This run uses the IHP SG13G2 PDK with a modified .lib file. The gates' delay, capacitance and power values were changed, so the results differ from those of the original IHP SG13G2. The other PDK files (.lef, .gds, wire RC) are unchanged.

### src/rtl/ram_port_arbiter.sv
// ============================================================================
//  Module   : ram_port_arbiter
//  Purpose  : Single-port RAM arbiter between CPU memory stage and EXT port,
//             with read-owner tag pipeline. Optional macro: ARB_STARVE_GUARD_EN
//  Revision : 1.0  initial release
// ============================================================================
`default_nettype none

module ram_port_arbiter #(
    parameter int DATA_W     = 16,
    parameter int ADDR_W     = 16,
    parameter int RD_LATENCY = 1,
    parameter int MAX_WAIT   = 4
) (
    input  logic              clk,
    input  logic              reset,
    input  logic              cpu_req,
    input  logic              cpu_we,
    input  logic [ADDR_W-1:0] cpu_addr,
    input  logic [DATA_W-1:0] cpu_wdata,
    output logic              cpu_gnt,
    output logic              cpu_stall,
    output logic              cpu_rvalid,
    output logic [DATA_W-1:0] cpu_rdata,
    input  logic              ext_req,
    input  logic              ext_we,
    input  logic [ADDR_W-1:0] ext_addr,
    input  logic [DATA_W-1:0] ext_wdata,
    output logic              ext_gnt,
    output logic              ext_rvalid,
    output logic [DATA_W-1:0] ext_rdata,
    output logic [ADDR_W-1:0] ram_address,
    output logic [DATA_W-1:0] ram_data,
    output logic              ram_wren,
    input  logic [DATA_W-1:0] ram_q
);

    logic w_force_ext;
    logic w_cpu_gnt;
    logic w_ext_gnt;
    logic w_rd_issue;

    logic [RD_LATENCY-1:0] r_tag_vld;
    logic [RD_LATENCY-1:0] r_tag_ext;

`ifdef ARB_STARVE_GUARD_EN
    localparam int                c_CNT_W = $clog2(MAX_WAIT + 1);
    localparam logic [c_CNT_W-1:0] c_MAX  = c_CNT_W'(MAX_WAIT);

    logic [c_CNT_W-1:0] r_wait_cnt;

    // Counts consecutive denied EXT cycles; a saturated count hands EXT the RAM.
    always_ff @(posedge clk) begin
        if (reset) begin
            r_wait_cnt <= '0;
        end else if (!ext_req || w_ext_gnt) begin
            r_wait_cnt <= '0;
        end else if (r_wait_cnt != c_MAX) begin
            r_wait_cnt <= r_wait_cnt + 1'b1;
        end
    end

    assign w_force_ext = ext_req && (r_wait_cnt == c_MAX);
`else
    assign w_force_ext = 1'b0;
`endif

    assign w_cpu_gnt = !reset && cpu_req && !w_force_ext;
    assign w_ext_gnt = !reset && ext_req && (!cpu_req || w_force_ext);

    assign cpu_gnt   = w_cpu_gnt;
    assign ext_gnt   = w_ext_gnt;
    assign cpu_stall = !reset && cpu_req && !w_cpu_gnt;

    // Idle cycles leave the CPU values on the RAM bus with writes disabled.
    assign ram_address = w_ext_gnt ? ext_addr  : cpu_addr;
    assign ram_data    = w_ext_gnt ? ext_wdata : cpu_wdata;
    assign ram_wren    = (w_cpu_gnt && cpu_we) || (w_ext_gnt && ext_we);

    assign w_rd_issue = (w_cpu_gnt && !cpu_we) || (w_ext_gnt && !ext_we);

    always_ff @(posedge clk) begin
        if (reset) begin
            r_tag_vld <= '0;
            r_tag_ext <= '0;
        end else begin
            r_tag_vld[0] <= w_rd_issue;
            r_tag_ext[0] <= w_ext_gnt;
            for (int i = 1; i < RD_LATENCY; i++) begin
                r_tag_vld[i] <= r_tag_vld[i-1];
                r_tag_ext[i] <= r_tag_ext[i-1];
            end
        end
    end

    assign cpu_rvalid = !reset && r_tag_vld[RD_LATENCY-1] && !r_tag_ext[RD_LATENCY-1];
    assign ext_rvalid = !reset && r_tag_vld[RD_LATENCY-1] &&  r_tag_ext[RD_LATENCY-1];

    assign cpu_rdata = ram_q;
    assign ext_rdata = ram_q;

endmodule

`default_nettype wire

### config.mk
export PLATFORM = ihp-sg13g2
export DESIGN_NAME = ram_port_arbiter
export DESIGN_NICKNAME = d
export VERILOG_FILES = /design/src/rtl/ram_port_arbiter.sv
export SDC_FILE = /design/constraint.sdc
export NUM_CORES = 1
export LEC_CHECK = 0
export ABC_AREA = 1
export BUFFER_PORTS_ARGS = -buffer_cell sg13g2_buf_1
export CAP_MARGIN = 25
export CORE_MARGIN = 25
export CORE_UTILIZATION = 34
export CTS_CLUSTER_SIZE = 8
export DETAILED_ROUTE_END_ITERATION = 7
export GPL_ROUTABILITY_DRIVEN = 0
export LIB_FILES = /design/modified/sg13g2_stdcell_typ_1p20V_25C.lib
export MAX_ROUTING_LAYER = Metal4
export PLACE_DENSITY = 0.94
export SYNTH_ARGS = -nofsm -noshare
export SYNTH_HDL_FRONTEND = slang
export SYNTH_SLANG_ARGS = --single-unit
### constraint.sdc
create_clock -name clk -period 0.8 [get_ports clk]
set_input_delay 0.12 -clock clk [delete_from_list [all_inputs] [get_ports clk]]
set_output_delay 0.12 -clock clk [all_outputs]
set_load 0.05 [all_outputs]
### ihp-sg13g2_excerpts/config.mk
# Excerpt of ihp-sg13g2/config.mk
# A value set with ?= is a default, which the design's own settings replace.
export DONT_USE_CELLS += \
sg13g2_lgcp_1 \
sg13g2_sighold \
sg13g2_slgcp_1 \
sg13g2_dfrbp_2
export MIN_ROUTING_LAYER    ?= Metal2
export MAX_ROUTING_LAYER    ?= Metal5
### ihp-sg13g2_excerpts/tech.lef
# Excerpt of ihp-sg13g2/lef/sg13g2_tech.lef
LAYER Metal1
  TYPE ROUTING ;
  DIRECTION HORIZONTAL ;
  PITCH 0.42 ;
  WIDTH 0.16 ;
END Metal1
LAYER Metal2
  TYPE ROUTING ;
  DIRECTION VERTICAL ;
  PITCH 0.48 ;
  WIDTH 0.20 ;
END Metal2
LAYER Metal3
  TYPE ROUTING ;
  DIRECTION HORIZONTAL ;
  PITCH 0.42 ;
  WIDTH 0.20 ;
END Metal3
LAYER Metal4
  TYPE ROUTING ;
  DIRECTION VERTICAL ;
  PITCH 0.48 ;
  WIDTH 0.20 ;
END Metal4
LAYER Metal5
  TYPE ROUTING ;
  DIRECTION HORIZONTAL ;
  PITCH 0.42 ;
  WIDTH 0.20 ;
END Metal5
# Excerpt of ihp-sg13g2/lef/sg13g2_stdcell.lef
SITE CoreSite
  CLASS CORE ;
  SIZE 0.48 BY 3.78 ;
END CoreSite
### ihp-sg13g2_excerpts/setRC.tcl
# Excerpt of ihp-sg13g2/setRC.tcl
# Resistance in kohm and capacitance in pF, per um of wire. Final timing uses extracted values instead.
set_layer_rc -layer Metal2 -resistance 2.53519E-03 -capacitance 1.69121E-04
set_layer_rc -layer Metal3 -resistance 1.54329E-03 -capacitance 1.82832E-04
set_layer_rc -layer Metal4 -resistance 6.31424E-04 -capacitance 1.66454E-04
set_layer_rc -layer Metal5 -resistance 6.84051E-04 -capacitance 8.57431E-05
set_wire_rc -signal -resistance 2.07259E-03 -capacitance 1.73072E-04
set_wire_rc -clock -resistance 2.48603E-03 -capacitance 1.44812E-04
### ihp-sg13g2_excerpts/modified/cells.lib
/* Modified .lib (not the original IHP SG13G2 values) */
/* Excerpt of the modified library that the flow read. Cells: for some kinds of gate, the type with
   the most instances after synthesis of the first run. It also covers part of the worst setup path
   after layout of the first run. Some of that path's arcs have their delay table, with only the
   index points near the path's slews and loads. The other tables are samples, cut to their first
   index points. Everything else is left out. */
/* /design/modified/sg13g2_stdcell_typ_1p20V_25C.lib (modified) */
library (sg13g2_stdcell_typ_1p20V_25C) {
  delay_model : table_lookup;
  capacitive_load_unit (1,pf);
  leakage_power_unit : "1pW";
  time_unit : "1ns";
  voltage_unit : "1V";
  input_threshold_pct_fall : 50;
  input_threshold_pct_rise : 50;
  nom_voltage : 1.2;
  output_threshold_pct_fall : 50;
  output_threshold_pct_rise : 50;
  slew_lower_threshold_pct_fall : 20;
  slew_lower_threshold_pct_rise : 20;
  slew_upper_threshold_pct_fall : 80;
  slew_upper_threshold_pct_rise : 80;
  power_lut_template (POWER_7x7ds1) {
    variable_1 : input_transition_time;
    variable_2 : total_output_net_capacitance;
  }
  lu_table_template (TIMING_DELAY_7x7ds1) {
    variable_1 : input_net_transition;
    variable_2 : total_output_net_capacitance;
  }
  power_lut_template (passive_POWER_7x1ds1) {
    variable_1 : input_transition_time;
  }
  cell (sg13g2_buf_1) {
    area : 7.2576;
    cell_leakage_power : 91.5631;
    pin (X) {
      direction : "output";
      function : "A";
      timing () {
        related_pin : "A";
        timing_sense : positive_unate;
        timing_type : combinational;
        cell_fall (TIMING_DELAY_7x7ds1) {
          index_1 ("0.0186, 0.0966");
          index_2 ("0.001, 0.0234, 0.039");
          values ( \
            "0.0331999, 0.0679713, 0.0899476", \
            "0.0538532, 0.0895457, 0.111564" \
          );
        }
      }
      internal_power () {
        related_pin : "A";
        rise_power (POWER_7x7ds1) {
          index_1 ("0.0186, 0.0966");
          index_2 ("0.001, 0.0234, 0.039");
          values ( \
            "0.00994309, 0.0106565, 0.0106382", \
            "0.00947091, 0.0100557, 0.0101893" \
          );
        }
      }
    }
    pin (A) {
      direction : "input";
      capacitance : 0.00242183;
    }
  }
  cell (sg13g2_buf_4) {
    area : 14.5152;
    pin (X) {
      direction : "output";
      function : "A";
      timing () {
        related_pin : "A";
        timing_sense : positive_unate;
        timing_type : combinational;
        cell_fall (TIMING_DELAY_7x7ds1) {
          index_1 ("0.0186, 0.0966, 0.174");
          index_2 ("0.001, 0.0936");
          values ( \
            "0.0393401, 0.079787", \
            "0.0629024, 0.103985", \
            "0.0784507, 0.120847" \
          );
        }
      }
    }
    pin (A) {
      direction : "input";
      capacitance : 0.0039613;
    }
  }
  cell (sg13g2_buf_8) {
    area : 23.5872;
    pin (X) {
      direction : "output";
      function : "A";
      timing () {
        related_pin : "A";
        timing_sense : positive_unate;
        timing_type : combinational;
        cell_fall (TIMING_DELAY_7x7ds1) {
          index_1 ("0.0186, 0.0966");
          index_2 ("0.001, 0.1872");
          values ( \
            "0.0397157, 0.0810079", \
            "0.0631247, 0.105179" \
          );
        }
      }
    }
    pin (A) {
      direction : "input";
      capacitance : 0.00916538;
    }
  }
  cell (sg13g2_dfrbpq_1) {
    area : 48.9888;
    cell_leakage_power : 393.097;
    pin (Q) {
      direction : "output";
      function : "IQ";
      timing () {
        related_pin : "CLK";
        timing_sense : non_unate;
        timing_type : rising_edge;
        cell_rise (TIMING_DELAY_7x7ds1) {
          index_1 ("0.0186, 0.0966");
          index_2 ("0.001, 0.0234");
          values ( \
            "0.142244, 0.201616", \
            "0.176434, 0.236329" \
          );
        }
      }
    }
    pin (CLK) {
      direction : "input";
      capacitance : 0.00354519;
      internal_power () {
        rise_power (passive_POWER_7x1ds1) {
          index_1 ("0.0186, 0.0966");
          values ( \
            "0.0113782, 0.0109803" \
          );
        }
      }
    }
    pin (D) {
      direction : "input";
      capacitance : 0.00181711;
    }
    pin (RESET_B) {
      direction : "input";
      capacitance : 0.00651092;
    }
    ff (IQ,IQN) {
      clear : "RESET_B'";
      clocked_on : "CLK";
      next_state : "D";
    }
  }
  cell (sg13g2_inv_1) {
    area : 5.4432;
    cell_leakage_power : 54.1828;
    pin (Y) {
      direction : "output";
      function : "!(A)";
      timing () {
        related_pin : "A";
        timing_sense : negative_unate;
        timing_type : combinational;
        cell_rise (TIMING_DELAY_7x7ds1) {
          index_1 ("0.0186, 0.0966, 0.174");
          index_2 ("0.039, 0.0648");
          values ( \
            "0.0640685, 0.0997575", \
            "0.086171, 0.121976", \
            "0.105619, 0.142977" \
          );
        }
      }
    }
    pin (A) {
      direction : "input";
      capacitance : 0.00369901;
    }
  }
  cell (sg13g2_nand2_1) {
    area : 7.2576;
    pin (Y) {
      direction : "output";
      function : "!(A*B)";
      timing () {
        related_pin : "A";
        timing_sense : negative_unate;
        timing_type : combinational;
        cell_rise (TIMING_DELAY_7x7ds1) {
          index_1 ("0.0186, 0.0966");
          index_2 ("0.001, 0.0234, 0.039");
          values ( \
            "0.0118134, 0.0451674, 0.0676499", \
            "0.0227269, 0.0673468, 0.0906313" \
          );
        }
      }
      timing () {
        related_pin : "B";
        timing_sense : negative_unate;
        timing_type : combinational;
        cell_fall (TIMING_DELAY_7x7ds1) {
          index_1 ("0.0186, 0.0966");
          index_2 ("0.001, 0.0234, 0.039");
          values ( \
            "0.0182317, 0.066651, 0.0997667", \
            "0.0310411, 0.0858312, 0.119355" \
          );
        }
      }
    }
    pin (A) {
      direction : "input";
      capacitance : 0.00317452;
    }
    pin (B) {
      direction : "input";
      capacitance : 0.00327593;
    }
  }
  cell (sg13g2_nand2_2) {
    area : 10.8864;
    cell_leakage_power : 165.413;
    pin (Y) {
      direction : "output";
      function : "!(A*B)";
      internal_power () {
        related_pin : "B";
        rise_power (POWER_7x7ds1) {
          index_1 ("0.0186, 0.0966");
          index_2 ("0.001, 0.0468");
          values ( \
            "0.00418298, 0.00454456", \
            "0.00387774, 0.00424684" \
          );
        }
      }
    }
    pin (A) {
      direction : "input";
      capacitance : 0.00615078;
    }
    pin (B) {
      direction : "input";
      capacitance : 0.00628444;
    }
  }
  cell (sg13g2_tiehi) {
    area : 7.2576;
    cell_leakage_power : 39.4849;
    pin (L_HI) {
      direction : "output";
      function : "1";
    }
  }
}
Results with the modified .lib:
**Use of the excerpt's cells after synthesis of the first run**

Cells by type:

| cell | count | total area (µm²) |
|---|---|---|
| nand2_2 | 56 | 609.6 |
| buf_1 | 36 | 261.3 |
| nand2_1 | 12 | 87.1 |
| inv_1 | 7 | 38.1 |
| buf_8 | 3 | 70.8 |
| dfrbpq_1 | 2 | 98.0 |
| tiehi | 1 | 7.3 |
| types not in the excerpt (8) | 49 | 615.1 |
| total | 166 | 1787.2 |

**Worst setup path after layout of the first run, arc by arc**

Extracted parasitics: loads include the wires, and delays are computed at the effective capacitance, not at the whole load.

- Kind: in2out
- Arrival at the input port: 0.1200 ns

Arc by arc:

| cell | arc | edge in and out | wire delay to the input (ns) | slew at the input (ns) | fanout | output load (pF) | cell delay (ns) |
|---|---|---|---|---|---|---|---|
| buf_1 | A -> X | fall -> fall | 0.0001 | 0.0002 | 1 | 0.0041 | 0.0332 |
| inv_1 | A -> Y | fall -> rise | 0.0000 | 0.0140 | 8 | 0.0431 | 0.0678 |
| nand3_1 | B -> Y | rise -> fall | 0.0009 | 0.0888 | 2 | 0.0064 | 0.0578 |
| buf_1 | A -> X | fall -> fall | 0.0000 | 0.0418 | 6 | 0.0295 | 0.0828 |
| buf_4 | A -> X | fall -> fall | 0.0004 | 0.0612 | 8 | 0.0578 | 0.0768 |
| nand2_1 | A -> Y | fall -> rise | 0.0004 | 0.0369 | 1 | 0.0041 | 0.0193 |
| nand2_1 | B -> Y | rise -> fall | 0.0000 | 0.0154 | 1 | 0.0126 | 0.0426 |
| buf_8 | A -> X | fall -> fall | 0.0002 | 0.0423 | 1 | 0.0581 | 0.0588 |

- Arrival: 0.5625 ns
- Data required time: 0.6800 ns
- Setup slack: 0.1175 ns

Results with the modified .lib:
==> results of run 1 <==
-- worst max-delay path by stage --
| stage | from | endpoint | slack (ns) | depth (start not counted) |
|---|---|---|---|---|
| 2_1_floorplan | reset | ram_wren | 0.26 | 6 |
| 5_1_grt | reset | ram_address[15] | 0.07 | 8 |
| 3_5_place_dp | reset | ram_address[4] | 0.12 | 8 |
| 3_3_place_gp | reset | ram_address[11] | 0.14 | 8 |
| 6_report | reset | ram_address[15] | 0.12 | 8 |
| 4_1_cts | reset | ram_data[11] | 0.12 | 8 |
-- flip-flops by register name (all words and copies together), names as in the netlist --
name and flops:
r_tag_vld 1, r_tag_ext 1
-- final cells by class --
| type | count | area share [%] |
|---|---|---|
| Inverter | 8 | 1.598 |
| Tie cell | 3 | 0.7673 |
| Clock buffer | 3 | 1.535 |
| Multi-Input combinational cell | 106 | 39.00 |
| Timing Repair Buffer | 131 | 53.64 |
| Sequential cell | 2 | 3.453 |
-- power by group --
group / internal, W / switching [W] / total [W]
clock: 0.000236 / 0.0000445 / 0.000281
sequential: 0.000146 / 0.00000146 / 0.000147
combinational: 0.000594 / 0.000456 / 0.00105
total: 0.000977 / 0.000502 / 0.00148
-- per-layer routing --
layer   vias up  GRT usage, %  routed length, µm
Metal1      685             -                  -
Metal2      539         15.66               3880
Metal3       44         9.475               3023
Metal4        0        0.3878                175
Metal5        -             -                  0
-- synth_stat cells (2+ instances only) --
cell type / instances / share of area, %
sg13g2_buf_8: 3 / 4.0
sg13g2_dfrbpq_1: 2 / 5.5
sg13g2_nand3_1: 2 / 1.0
sg13g2_nand2_1: 12 / 4.9
sg13g2_buf_1: 36 / 15
sg13g2_nand4_1: 34 / 21
sg13g2_inv_1: 7 / 2.1
sg13g2_nand2_2: 56 / 34
sg13g2_buf_2: 6 / 3.0
sg13g2_buf_16: 3 / 7.6
-- per-stage QoR --
stage	cells	cell area (µm²)	hold WS, ns	utilization, %
2_1_floorplan	167	1794	0.1975	-
3_3_place_gp	249	2787	0.2403	56.89
3_5_place_dp	250	2794	0.2403	57.04
4_1_cts	253	2838	0.1500	57.93
5_1_grt	253	2838	0.1550	57.93
6_report	253	2838	0.1539	57.93
-- worst max-delay path: stages --
cell and delay, ns:
sg13g2_buf_1 0.03, sg13g2_inv_1 0.07, sg13g2_nand3_1 0.06, sg13g2_buf_1 0.08
sg13g2_buf_4 0.08, sg13g2_nand2_1 0.02, sg13g2_nand2_1 0.04, sg13g2_buf_8 0.06
-- cell families after synthesis --
logic type | share of synthesized area (%)
flip-flops | 5.482
buffers and inverters | 31.78
other | 0.8122
AND/OR/NAND/NOR | 61.93
==> flow_metrics.tcl, run 1 <==
set metrics [dict create \
    synth-seq-area-share_pct 5.482 \
    die_x_um 122.5 \
    layout-drive-gt1-share_pct 39.53 \
    area_taken_by_multi_input_logic_gates_um2 1107 \
    vdd_ir_drop_max_mv 3.799 \
    syn_to_final_growth_pct 58.78 \
    worst_ep_required_time_ns 0.68 \
    finalWirelength_mm 7.080 \
    status "complete, no violations" \
    register_bit_total_from_synthesis 2 \
    drv_cap 0 \
    worst-path-max-fanout 8 \
    grt_setup_unrepaired "no" \
    final.setup.worst_slack_ns 0.1175 \
    finalHoldViolCount 0 \
    well_tap_count 0 \
    routed_via_density 5.012 \
    layout_commonest_cell "sg13g2_buf_1" \
    setup_violations 0 \
    final-seq-area_um2 97.98 \
    yosysUniqueCellTypes 15 \
    wire_per_inst_um 27.98 \
    leakagePower_nw 117.2 \
    drtAntennaViolNets 0 \
    cts.sink_count 2 \
    cts_max_path_buffers 2 \
    timing.final.max_slew_violations 0 \
    leftover_overflow_at_the_end_of_global_routing 0 \
    drt_pre_antenna_iters 4 \
    first_global_vias 1349 \
    first_iter_violations 99 \
    startpoint_kind_of_the_worst_setup_timing_path "primary input" \
    post-route-min-period_ns 0.6825 \
    design.final.nets 341 \
    antenna_found_initial 0 \
    cts_repair_resize_count 0 \
    placement.io_buffers 106 \
    hold_start "ext_we" \
    mostFrequentLayoutCells "91 x sg13g2_buf_1, 56 x sg13g2_nand2_2, 34 x sg13g2_nand4_1, 34 x sg13g2_buf_8, 12 x sg13g2_nand2_1" \
    dr_total_vias 1268 \
    dieArea_um2 15010 \
    n_antenna_cell 0 \
    syn_inst 166 \
    clk_pin_slew_ns 0.02 \
    timing_worst_slew_pin_value_ns 0.1480 \
    power_density_nw_per_um2 521.1 \
    hold_path_class "in2reg" \
    arrival_ns 0.56 \
    hpwlAfterDp_mm 6.551 \
    cts.root.buffer_cell "sg13g2_buf_4" \
    placeableCoreArea_um2 4899 \
    fanout_violations 0 \
    setup_total_negative_slack_ns 0 \
    fp.dieH_um 122.5 \
    dominantRegCellSynth "sg13g2_dfrbpq_1" \
    grt_start_max_net_pins 9 \
    cts_tree "built" \
    hold_crit_depth 4 \
    fill_cells 290 \
    path_class "in2out" \
    cts.hold.buffers_added 0 \
    design.portCount 156 \
    synth_area_um2 1787 \
    cp-end-kind "output pin" \
    slew_headroom_pct 94.10 \
    wire_length_of_the_first_global_routing_pass_mm 10.32 \
    drc 0 \
    postCtsSetupBuffers 0 \
    post_place_worst_slack_ns 0.1196 \
    h-tree-depth 1 \
    post-route-period-util_pct 85.32 \
    power.total_w 0.001479 \
    synth_area_per_cell_um2 10.77 \
    synth-warning-count 1 \
    hold-path-endpoint "r_tag_vld" \
    tritoncts.num_buffers 3 \
    floorplan.initialDensity_pct 36.48 \
    gr-usage-all-layers_pct 8.594 \
    maxClockFrequency_mhz 1465 \
    placementRows 18 \
]
No activity file was read; power rests on OpenSTA's default activity.
==> run 2, diff against run 1 <==
--- a/config.mk
+++ b/config.mk
@@ -5,17 +5,17 @@
 export SDC_FILE = /design/constraint.sdc
 export NUM_CORES = 1
 export LEC_CHECK = 0
-export ABC_AREA = 1
 export BUFFER_PORTS_ARGS = -buffer_cell sg13g2_buf_1
 export CAP_MARGIN = 25
 export CORE_MARGIN = 25
-export CORE_UTILIZATION = 34
+export CORE_UTILIZATION = 27
 export CTS_CLUSTER_SIZE = 8
 export DETAILED_ROUTE_END_ITERATION = 7
 export GPL_ROUTABILITY_DRIVEN = 0
+export HOLD_SLACK_MARGIN = 0.03
 export LIB_FILES = /design/modified/sg13g2_stdcell_typ_1p20V_25C.lib
 export MAX_ROUTING_LAYER = Metal4
-export PLACE_DENSITY = 0.94
+export PLACE_DENSITY = 0.93
 export SYNTH_ARGS = -nofsm -noshare
 export SYNTH_HDL_FRONTEND = slang
 export SYNTH_SLANG_ARGS = --single-unit
Results with the modified .lib:
==> run 2 against run 1 <==
Global-route usage fell by 0.055 points. Sequential share of layout area grew 0.91 points. Synthesized area shrank 34%. Combinational power down 12%. Synthesized cell count decreased by 46%. Power fell by 16%. Count of clock-buffer cells in the layout unchanged. Critical path type unchanged. Largest cell class unchanged.
==> flow_metrics.tcl, run 2 <==
set metrics [dict create \
    design.final.nets 260 \
    hold_path_class "in2reg" \
    routed_via_density 4.826 \
    comb_power_share_pct 74.9 \
    timing.final.max_slew_violations 0 \
    yosysUniqueCellTypes 13 \
    crit_cells 7 \
    synth_area_um2 1179 \
    leftover_overflow_at_the_end_of_global_routing 0 \
    layout_commonest_cell "sg13g2_buf_1" \
    cts.sink_count 2 \
    power_switching_w 0.0003949 \
    yosys.area.top_type_share_pct 47.70 \
    well_tap_count 0 \
    placeableCoreArea_um2 4195 \
    finalWirelength_mm 6.208 \
    drv_cap 0 \
    antenna_found_initial 0 \
    floorplan.initialDensity_pct 28.11 \
    setup_total_negative_slack_ns 0 \
    most_used_standard_cell_by_instance_count_after_synthesis "sg13g2_buf_1" \
    cts.hold.buffers_added 0 \
    metal2_routed_length_mm 3.651 \
    timing_worst_slew_pin_value_ns 0.1545 \
    design.portCount 156 \
    metal4WireLength_um 34 \
    clk_pin_slew_ns 0.02 \
    n_antenna_cell 0 \
    power_switching_share_pct 31.83 \
    path_class "in2out" \
    post_synth_main_area_contributors "sg13g2_mux2_1 48%, sg13g2_buf_1 20%, sg13g2_buf_8 10%" \
    synth-seq-area-share_pct 8.308 \
    post-route-min-period_ns 0.7273 \
    fp.dieH_um 116.1 \
    h-tree-depth 1 \
    grt_setup_unrepaired "no" \
    grt_start_max_net_pins 9 \
    layout-drive-gt1-share_pct 23.84 \
    worst_ep_required_time_ns 0.68 \
    synth_area_per_cell_um2 13.25 \
    synth_top_area_cell "sg13g2_mux2_1" \
    status "complete, no violations" \
    synth-warning-count 1 \
    wire_per_inst_um 36.09 \
    metal3RoutedLength_mm 2.523 \
    leakagePower_nw 108.1 \
    register_bit_total_from_synthesis 2 \
    clock_power_share_pct 13.3 \
    reg.largest.list "r_tag_ext x1, r_tag_vld x1" \
    cell_internal_pwr_w 0.0008455 \
    setup_violations 0 \
    postCtsSetupBuffers 0 \
    syn_to_final_growth_pct 90.46 \
    cts_max_path_buffers 2 \
    first_global_vias 894 \
    drtAntennaViolNets 0 \
    dominantRegCellSynth "sg13g2_dfrbpq_1" \
    timing.critical_path.cells "buf_1 -> inv_1 -> nor3_2 -> buf_2 -> buf_1 -> mux2_1 -> buf_8" \
    placementRows 17 \
    power_frac_seq_pct 11.8 \
    mostFrequentLayoutCells "81 x sg13g2_buf_1, 32 x sg13g2_buf_8, 31 x sg13g2_mux2_1, 5 x sg13g2_buf_2, 4 x sg13g2_inv_1" \
    wire_length_of_the_first_global_routing_pass_mm 8.481 \
    die_x_um 116.1 \
    synth_top_cells_by_count "33 x sg13g2_buf_1, 31 x sg13g2_mux2_1, 5 x sg13g2_buf_8, 4 x sg13g2_inv_1" \
    power_density_nw_per_um2 552.3 \
    hold_crit_depth 3 \
    startpoint_kind_of_the_worst_setup_timing_path "primary input" \
    syn_inst 89 \
    dieArea_um2 13480 \
    arrival_ns 0.61 \
    cts_repair_resize_count 0 \
    drc 0 \
    slew_headroom_pct 93.84 \
    max_stage_delay_ns 0.11 \
    crit_family "buffers and inverters" \
    cp_slowest_cell "sg13g2_mux2_1" \
    post-route-period-util_pct 90.91 \
    hpwlAfterDp_mm 5.935 \
    fanout_violations 0 \
    tritoncts.num_buffers 3 \
    placement.io_buffers 106 \
    worst-path-max-fanout 8 \
    cts_tree "built" \
    critical_path.n_buffers_inverters 5 \
    power.total_w 0.001241 \
    finalHoldViolCount 0 \
    vdd_ir_drop_max_mv 3.625 \
    drt_pre_antenna_iters 4 \
    first_iter_violations 40 \
    cts.root.buffer_cell "sg13g2_buf_2" \
    dr_total_vias 830 \
    maxClockFrequency_mhz 1375 \
    gr-usage-all-layers_pct 8.539 \
    timing.critical_path.mode_cell "sg13g2_buf_1" \
    cp-end-kind "output pin" \
]
run 2: worst paths after layout:
path,to,startpoint
worst max-delay path,ram_address[6],ext_req
worst min-delay path,r_tag_ext,ext_req
run 2: routing by layer:
layer / track usage, % / up-vias / share of wire (%)
Metal1: - / 428 / -
Metal2: 17.09 / 394 / 59
Metal3: 8.528 / 8 / 41
Metal4: 0 / 0 / 0.55
Metal5: - / - / 0
run 2: power by group through the flow:
stage,clock [W],sequential (W),combinational [W]
finish,0.000165,0.000146,0.000929
detailed placement,0,0.000147,0.000931
global placement,0,0.000147,0.000915
CTS,0.000169,0.000146,0.000933
floorplan,0,0.000147,0.000581
global route,0.000178,0.000146,0.000958
run 2: cell families after synthesis:
group	Yosys count	share of synthesized area [%]
and+or+nand+nor	9	7.077
other	2	1.231
muxes	32	49.39
AOI/OAI and AO/OA	2	1.840
DFF	2	8.308
buffers and inverters	42	32.16
run 2: stage by stage:
step,setup slack [ns],std cells,hold slack (ns),cell area [µm²],utilization [%]
detailed placement,0.07562,169,0.2403,2219,52.90
global route,0.01572,172,0.1898,2246,53.55
global placement,0.09829,169,0.2403,2219,52.90
CTS,0.07589,172,0.1793,2246,53.55
finish,0.07269,172,0.1798,2246,53.55
floorplan,0.05077,90,0.1974,1187,-
run 2: area by class of cell:
type	count	area [µm²]
clock buffer	3	27.22
timing repair buffer	117	1390
multi-input combinational	43	687.7
sequential	2	97.98
tie	3	21.77
inverter	4	21.77
fill	238	1949
==> run 3, diff against run 2 <==
--- a/config.mk
+++ b/config.mk
@@ -9,13 +9,14 @@
 export CAP_MARGIN = 25
 export CORE_MARGIN = 25
 export CORE_UTILIZATION = 27
-export CTS_CLUSTER_SIZE = 8
+export CTS_CLUSTER_SIZE = 7
 export DETAILED_ROUTE_END_ITERATION = 7
 export GPL_ROUTABILITY_DRIVEN = 0
 export HOLD_SLACK_MARGIN = 0.03
 export LIB_FILES = /design/modified/sg13g2_stdcell_typ_1p20V_25C.lib
 export MAX_ROUTING_LAYER = Metal4
-export PLACE_DENSITY = 0.93
+export PLACE_DENSITY = 0.81
+export SKIP_LAST_GASP = 1
 export SYNTH_ARGS = -nofsm -noshare
 export SYNTH_HDL_FRONTEND = slang
 export SYNTH_SLANG_ARGS = --single-unit
Results with the modified .lib:
==> run 3 against run 2 <==
Wire length fell by 6.5%. Combinational power is 2% lower. Largest power group unchanged. Setup slack got worse by 0.0020 ns. Final cell count shrank 1.2%. Sequential power about the same. Critical endpoint is now ram_data[6]. Via count shrank 3.7%. Global-route usage fell by 0.62 points. Sequential cell count unchanged. Largest cell class unchanged.
==> flow_metrics.tcl, run 3 (synthesis gave the netlist of run 2 again) <==
set metrics [dict create \
    status "complete, no violations" \
    power_density_nw_per_um2 552.3 \
    dr_total_vias 799 \
    well_tap_count 0 \
    drc 0 \
    placeableCoreArea_um2 4195 \
    wire_per_inst_um 34.15 \
    setup_violations 0 \
    clock_power_share_pct 13.5 \
    wire_length_of_the_first_global_routing_pass_mm 8.020 \
    worst-path-max-fanout 6 \
    layout_commonest_cell "sg13g2_buf_1" \
    maxClockFrequency_mhz 1371 \
    routed_via_density 4.700 \
    arrival_ns 0.61 \
    layout-drive-gt1-share_pct 22.94 \
    timing.critical_path.mode_cell "sg13g2_buf_1" \
    finalWirelength_mm 5.806 \
    cts.sink_count 2 \
    gr-usage-all-layers_pct 7.922 \
    hold_path_class "in2reg" \
    use_metal4_pct 0.2039 \
    n_antenna_cell 0 \
    cts_tree "built" \
    grt_setup_unrepaired "no" \
    placementRows 17 \
    syn_to_final_growth_pct 88.00 \
    post-route-min-period_ns 0.7293 \
    floorplan.initialDensity_pct 28.11 \
    drt_pre_antenna_iters 4 \
    clk_pin_slew_ns 0.01 \
    first_iter_violations 28 \
    power_switching_w 0.0003856 \
    vdd_ir_drop_max_mv 5.518 \
    fill_cells 242 \
    whs_ns 0.1811 \
    cts.root.buffer_cell "sg13g2_buf_2" \
    cts_repair_resize_count 0 \
    fp.dieH_um 116.1 \
    antenna_found_initial 0 \
    leftover_overflow_at_the_end_of_global_routing 0 \
    hpwlAfterDp_mm 5.566 \
    power_switching_share_pct 31.49 \
    cp-end-kind "output pin" \
    grtUsagemetal2_pct 12.91 \
    timing_worst_slew_pin_value_ns 0.1458 \
    fanout_violations 0 \
    timing.final.max_slew_violations 0 \
    slew_headroom_pct 94.18 \
    cts_max_path_buffers 2 \
    first_global_vias 848 \
    path_class "in2out" \
    reg.largest.list "r_tag_ext x1, r_tag_vld x1" \
    tritoncts.num_buffers 3 \
    setup_total_negative_slack_ns 0 \
    final-seq-area_um2 97.98 \
    dieArea_um2 13480 \
    design.final.nets 258 \
    h-tree-depth 1 \
    power_frac_seq_pct 12.0 \
    area_taken_by_multi_input_logic_gates_um2 687.7 \
    finalHoldViolCount 0 \
    mostFrequentLayoutCells "81 x sg13g2_buf_1, 32 x sg13g2_buf_8, 31 x sg13g2_mux2_1, 5 x sg13g2_buf_2, 4 x sg13g2_inv_1" \
    leakagePower_nw 108.6 \
    comb_power_share_pct 74.6 \
    post-route-period-util_pct 91.16 \
    timing.critical_path.cells "buf_1 -> inv_1 -> nor3_2 -> buf_1 -> mux2_1 -> buf_1" \
    cell_internal_pwr_w 0.0008388 \
    drtAntennaViolNets 0 \
    crit_family "buffers and inverters" \
    cp_slowest_cell "sg13g2_buf_1" \
    startpoint_kind_of_the_worst_setup_timing_path "primary input" \
    worst_ep_required_time_ns 0.68 \
    critical_path.n_buffers_inverters 4 \
    die_x_um 116.1 \
    grt_start_max_net_pins 9 \
    max_stage_delay_ns 0.11 \
    cts.hold.buffers_added 0 \
    placement.io_buffers 106 \
    design.portCount 156 \
    globalRoute.busiestLayer "Metal2" \
    groute.layer.metal3.usage_pct 10.01 \
    postCtsSetupBuffers 0 \
    drv_cap 0 \
]
-- run 3: cell count changes in the layout (fill, tap and decap cells not counted), sizes merged --
cell / before / now
buf: 120 / 118
-- run 3: worst paths after layout --
kind	startpoint	end	slack, ns	cells after the start
worst max-delay path	ext_req	ram_data[6]	0.07	6
worst min-delay path	ext_req	r_tag_ext	0.18	3
-- run 3: layout make-up --
type,count,area share [%]
inverters,4,0.9820
flip-flops and latches,2,4.419
clock buffers,3,1.227
tie cells,3,0.9820
multi-input cells,43,31.01
repair buffers,115,61.37
-- run 3: through the flow --
stage / instance area (µm²) / setup slack (ns) / total power, W / cells / utilization (%)
detailed placement: 2190 / 0.06314 / 0.001065 / 167 / 52.21
global placement: 2190 / 0.07950 / 0.001057 / 167 / 52.21
finish: 2217 / 0.07071 / 0.001225 / 170 / 52.85
floorplan: 1187 / 0.05077 / 0.0007278 / 90 / -
CTS: 2217 / 0.06030 / 0.001233 / 170 / 52.85
global route: 2217 / 0.02342 / 0.001268 / 170 / 52.85
-- run 3: routing by layer --
layer	up-vias	routed length [µm]
Metal1	426	-
Metal2	361	2782
Metal3	12	2978
Metal4	0	44
Metal5	-	0
-- run 3: power groups by stage --
stage	Clock (W)	Combinational, W	Sequential (W)
after global placement	0	0.000910	0.000147
after floorplan	0	0.000581	0.000147
final	0.000165	0.000913	0.000146
after detailed placement	0	0.000918	0.000147
after CTS	0.000167	0.000919	0.000146
after global routing	0.000176	0.000945	0.000147
